<file path="src/rtl/axis_pr_ingress_gate.sv">
// AXI4-Stream gate in front of a PR region: packet-aligned decouple, two-entry registered skid buffer; PR_INGRESS_GATE_STATS_EN enables the packet/drop counters.
// Latency: one cycle from S accept to M_AXIS_tvalid; one beat per cycle sustained with M_AXIS_tready high.
// Backpressure: S_AXIS_tready is registered and falls only when both entries will be occupied; while decoupled it stays high and input is discarded.
module axis_pr_ingress_gate #(
  parameter int DATA_WIDTH = 512,
  parameter int KEEP_WIDTH = DATA_WIDTH / 8,
  parameter int CNT_WIDTH  = 32
) (
  input  logic                  CLK,
  input  logic                  ARESETN,
  input  logic                  decouple_req,
  output logic                  decouple_ack,
  input  logic [DATA_WIDTH-1:0] S_AXIS_tdata,
  input  logic [KEEP_WIDTH-1:0] S_AXIS_tkeep,
  input  logic                  S_AXIS_tlast,
  input  logic                  S_AXIS_tvalid,
  output logic                  S_AXIS_tready,
  output logic [DATA_WIDTH-1:0] M_AXIS_tdata,
  output logic [KEEP_WIDTH-1:0] M_AXIS_tkeep,
  output logic                  M_AXIS_tlast,
  output logic                  M_AXIS_tvalid,
  input  logic                  M_AXIS_tready,
  output logic [CNT_WIDTH-1:0]  pkt_count,
  output logic [CNT_WIDTH-1:0]  drop_count
);

  typedef enum logic [1:0] {PASS, DRAIN, DECOUPLED} state_t;

  state_t                state, state_n;
  logic                  h_vld, k_vld;
  logic [DATA_WIDTH-1:0] h_dat, k_dat;
  logic [KEEP_WIDTH-1:0] h_keep, k_keep;
  logic                  h_last, k_last;
  logic                  in_pkt, in_pkt_n;
  logic                  s_rdy, ack;
  logic                  s_acc, m_hs, wr;
  logic [1:0]            occ, occ_n;

  assign s_acc    = S_AXIS_tvalid & s_rdy;
  assign m_hs     = h_vld & M_AXIS_tready;
  assign wr       = s_acc & (state != DECOUPLED);
  assign in_pkt_n = s_acc ? ~S_AXIS_tlast : in_pkt;
  assign occ      = {1'b0, h_vld} + {1'b0, k_vld};
  assign occ_n    = occ + {1'b0, wr} - {1'b0, m_hs};

  // Transitions look at the post-accept packet position so a tlast beat this cycle counts as a boundary.
  always_comb begin
    state_n = state;
    case (state)
      PASS:      if (decouple_req) state_n = in_pkt_n ? DRAIN : DECOUPLED;
      DRAIN:     if (!in_pkt_n) state_n = DECOUPLED;
      DECOUPLED: if (!decouple_req && !in_pkt_n) state_n = PASS;
      default:   state_n = PASS;
    endcase
  end

  always_ff @(posedge CLK or negedge ARESETN) begin
    if (!ARESETN) begin
      state  <= PASS;
      in_pkt <= 1'b0;
      s_rdy  <= 1'b0;
      ack    <= 1'b0;
      h_vld  <= 1'b0;
      k_vld  <= 1'b0;
    end else begin
      state  <= state_n;
      in_pkt <= in_pkt_n;
      s_rdy  <= (state_n == DECOUPLED) | (occ_n != 2'd2);
      ack    <= (state_n == DECOUPLED) & (occ_n == 2'd0);
      h_vld  <= (occ_n != 2'd0);
      k_vld  <= (occ_n == 2'd2);
    end
  end

  // Head register drives M; the skid entry only fills when the head is stalled.
  always_ff @(posedge CLK or negedge ARESETN) begin
    if (!ARESETN) begin
      h_dat  <= '0;
      h_keep <= '0;
      h_last <= 1'b0;
      k_dat  <= '0;
      k_keep <= '0;
      k_last <= 1'b0;
    end else if (m_hs) begin
      if (k_vld) begin
        h_dat  <= k_dat;
        h_keep <= k_keep;
        h_last <= k_last;
        if (wr) begin
          k_dat  <= S_AXIS_tdata;
          k_keep <= S_AXIS_tkeep;
          k_last <= S_AXIS_tlast;
        end
      end else if (wr) begin
        h_dat  <= S_AXIS_tdata;
        h_keep <= S_AXIS_tkeep;
        h_last <= S_AXIS_tlast;
      end
    end else if (wr) begin
      if (h_vld) begin
        k_dat  <= S_AXIS_tdata;
        k_keep <= S_AXIS_tkeep;
        k_last <= S_AXIS_tlast;
      end else begin
        h_dat  <= S_AXIS_tdata;
        h_keep <= S_AXIS_tkeep;
        h_last <= S_AXIS_tlast;
      end
    end
  end

`ifdef PR_INGRESS_GATE_STATS_EN
  logic [CNT_WIDTH-1:0] pkt_q, drop_q;

  always_ff @(posedge CLK or negedge ARESETN) begin
    if (!ARESETN) begin
      pkt_q  <= '0;
      drop_q <= '0;
    end else begin
      if (m_hs && h_last) pkt_q <= pkt_q + CNT_WIDTH'(1);
      if (s_acc && S_AXIS_tlast && (state == DECOUPLED)) drop_q <= drop_q + CNT_WIDTH'(1);
    end
  end

  assign pkt_count  = pkt_q;
  assign drop_count = drop_q;
`else
  assign pkt_count  = '0;
  assign drop_count = '0;
`endif

  assign S_AXIS_tready = s_rdy;
  assign decouple_ack  = ack;
  assign M_AXIS_tvalid = h_vld;
  assign M_AXIS_tdata  = h_dat;
  assign M_AXIS_tkeep  = h_keep;
  assign M_AXIS_tlast  = h_last;

endmodule
</file>
<file path="config.mk">
export PLATFORM = ihp-sg13g2
export DESIGN_NAME = axis_pr_ingress_gate
export DESIGN_NICKNAME = d
export VERILOG_FILES = /design/src/rtl/axis_pr_ingress_gate.sv
export SDC_FILE = /design/constraint.sdc
export NUM_CORES = 1
export LEC_CHECK = 0
export ABC_AREA = 1
export BUFFER_PORTS_ARGS = -buffer_cell sg13g2_buf_2
export CAP_MARGIN = 15
export CORE_MARGIN = 35
export CORE_UTILIZATION = 41
export CTS_CLUSTER_DIAMETER = 100
export DETAILED_ROUTE_END_ITERATION = 10
export HOLD_SLACK_MARGIN = 0.1
export MAX_ROUTING_LAYER = Metal4
export PLACE_DENSITY = 0.74
export SLEW_MARGIN = 20
export SYNTH_ARGS = -nofsm -noshare
export SYNTH_HDL_FRONTEND = slang
export SYNTH_SLANG_ARGS = --single-unit
</file>
<file path="constraint.sdc">
create_clock -name CLK -period 2.2 [get_ports CLK]
set_input_delay 0.11 -clock CLK [delete_from_list [all_inputs] [get_ports CLK]]
set_output_delay 0.11 -clock CLK [all_outputs]
set_load 0.02 [all_outputs]
</file>
==> reports/qor.yml <==
average_wire_length_per_cell_after_detail_routing_um: 36.8
syn_area_um2: 98200
tritoncts: "built"
clock_sink_count: 1161
h-tree-depth: 5
max_fanout_violation_count: 2
metal4RoutedLength_mm: 19.8
timing.max_cap.violations: 0
synth.ff_latch_count: 1161
worst_slew_pin_slew_ns: 0.299
area.growth.synth_to_final_pct: 27.6
hold_class: "in -> reg"
critical_path_arrival_ns: 2.17
finalInstanceArea_um2: 125000
gp_congestion: 0.832
critical_path_required_ns: 2.48
drt_iter0_markers: 3957
drive_gt1_share_pct: 18.1
clock_tree.root_cell: "buf_16"
cts_repair_resize_count: 0
portion_of_the_post_synthesis_area_used_by_sequential_elements_pct: 57.9
clock_latency_ns: 0.42
pd_cells_nw_per_um2: 715
criticalPathCategory: "in -> reg"
critical_path.max_fanout: 11
placedInstanceArea_um2: 106000
report.final.slew_viol_count: 0
dieArea_um2: 313000
max-clock-path-buffers: 4
syn_area_per_cell_um2: 17.2
detail_route.drc_violations: 0
initial_utilization_pct: 41.5
max-vdd-ir-drop_v: 0.0113
rsz0062_at_grt: "no"
final-hold-violation-count: 0
finalSetupTns_ns: 0
design.portCount: 1226
number_of_nets_still_failing_antenna_checks_after_routing: 0
core-area_um2: 237000
post_cts.repair.setup_buffers: 0
final_skew_ns: 0.0145
grt_start_max_net_pins: 17
cp-end-kind: "flip-flop"
metal3_wirelength_mm: 132
gr-total-overflow: 0
chipWidth_um: 559
setup-violations-final: 0
fin_nets: 8664
route.layer.metal2.wl_mm: 146
max_freq_mhz: 530
syn-instance-count: 5716
max-slew-margin-rel_pct: 88.1
grt_pass1_wl_mm: 419
final.period_utilization_pct: 85.7
setup.worst_path.start_class: "input port"
violations: "fanout limit"
detailroute.via_count: 51000
ys_warns: 1
final.hold.worst_slack_ns: 0.258
detail_placement_hpwl_mm: 220
cts_made_buffers: 197
placement.io_buffers: 1161
grt_antenna_before_repair: 4
post_synth_num_cell_types: 22
first_global_vias: 50300
leakage_nw: 8120
period_needed_ns: 1.89
routed_via_density: 6.30
placement_rows: 128
globalRouteTotalUtil_pct: 16.1
drt-total-wl_mm: 298
path_clk_slew_ns: 0.03
drt_pre_antenna_iters: 5
well_tap_count: 0
run_status: "finished with violations"
dieHeight_um: 559
-- final timing paths --
kind / cells after the start / to / start / slack (ns)
min reg2reg: 2 / k_dat[98] / k_dat[98] / 0.29
max: 12 / M_AXIS_tdata[359] / M_AXIS_tready / 0.31
min: 4 / k_dat[509] / S_AXIS_tdata[509] / 0.26
max in group asynchronous: 5 / k_dat[489] / ARESETN / 1.17
max reg2reg: 10 / M_AXIS_tdata[359] / k_vld / 0.34
min in group asynchronous: 2 / k_dat[451] / ARESETN / 0.29
-- layout make-up --
cell class / count / area (µm²)
Fill cell: 12100 / 111000
Clock inverter: 7 / 67.1
Sequential cell: 1161 / 56900
Inverter: 588 / 3200
Multi-Input combinational cell: 3496 / 28700
Timing Repair Buffer: 2574 / 26400
Tie cell: 64 / 464
Antenna cell: 6 / 32.7
Clock buffer: 209 / 9480
-- cells by family (layout without fill, tap and decap cells) --
kind of cell | Yosys count | count (layout) | share of synthesized area, %
flops | 1161 | 1161 | 57.9
compound gates | 1738 | 1738 | 16.2
buf+inv | 1058 | 3378 | 12.9
other cells | 1 | 70 | 0.00739
simple gates | 1758 | 1758 | 13.0
-- where the power goes --
group | total (mW) | internal [mW] | switching [mW]
Combinational | 22.8 | 7.83 | 14.9
Sequential | 45.9 | 42.1 | 3.85
Clock | 20.8 | 13.8 | 6.94
Total | 89.5 | 63.8 | 25.7
-- through the flow --
step / total power, mW / util, % / setup WS (ns) / std cells
floorplan: 60.4 / - / 0.979 / 5779
CTS: 88.2 / 52.9 / 0.399 / 8099
global placement: 66.0 / 44.9 / 0.388 / 7302
detailed placement: 66.7 / 44.9 / 0.362 / 7302
global route: 92.8 / 52.9 / 0.184 / 8105
finish: 89.5 / 52.9 / 0.314 / 8105
-- layout by cell type, fill, tap and decap left out, types with 209 or more instances in the layout --
cell type	instances
buf_2	1201
dfrbpq_1	1161
nand2_1	1071
o21ai_1	1063
buf_1	767
nor2_1	675
a21oi_1	654
inv_1	588
dlygate4sd3_1	581
buf_16	209
-- cell usage after synthesis --
cell type | n | area (µm²)
buf_16 | 64 | 2900
inv_1 | 587 | 3200
and2_1 | 1 | 9.07
nand2b_1 | 1 | 9.07
dfrbpq_1 | 1161 | 56900
o21ai_1 | 1063 | 9640
a21oi_2 | 19 | 276
buf_1 | 71 | 515
a221oi_1 | 1 | 14.5
nand3_1 | 6 | 54.4
buf_8 | 197 | 4650
nand2_1 | 1071 | 7770
tielo | 1 | 7.26
inv_2 | 1 | 7.26
nand3b_1 | 1 | 12.7
buf_4 | 19 | 276
a22oi_1 | 1 | 10.8
nand2_2 | 2 | 21.8
a21oi_1 | 654 | 5930
buf_2 | 119 | 1080
nor2_2 | 1 | 10.9
nor2_1 | 675 | 4900
-- critical path, cell delays in order --
cell and delay, ns:
dlygate4sd3_1 0.37, buf_2 0.13, nand3_1 0.08, buf_4 0.21, buf_2 0.16, buf_1 0.19
buf_1 0.19, buf_1 0.18, buf_1 0.21, nand2_1 0.11, o21ai_1 0.10, a21oi_1 0.12
-- sequential cells by signal, summed over array words and instances, names as in the netlist --
register       count
k_dat            512
in_pkt             1
M_AXIS_tlast       1
M_AXIS_tdata     512
S_AXIS_tready      1
k_last             1
M_AXIS_tkeep      64
state              2
k_keep            64
M_AXIS_tvalid      1
decouple_ack       1
k_vld              1
-- layer usage --
layer	share of wire, %	global-route usage (%)	up-vias
Metal1	-	-	23900
Metal2	49	27.9	24800
Metal3	44	18.7	2344
Metal4	6.6	1.13	0
Metal5	0	-	-
-- timing repair --
item	CTS	global route
endpoints found under the hold margin	1161	0
endpoints found under the setup margin	0	0
hold buffers	581	0
Power figures use the tool's default switching activity.
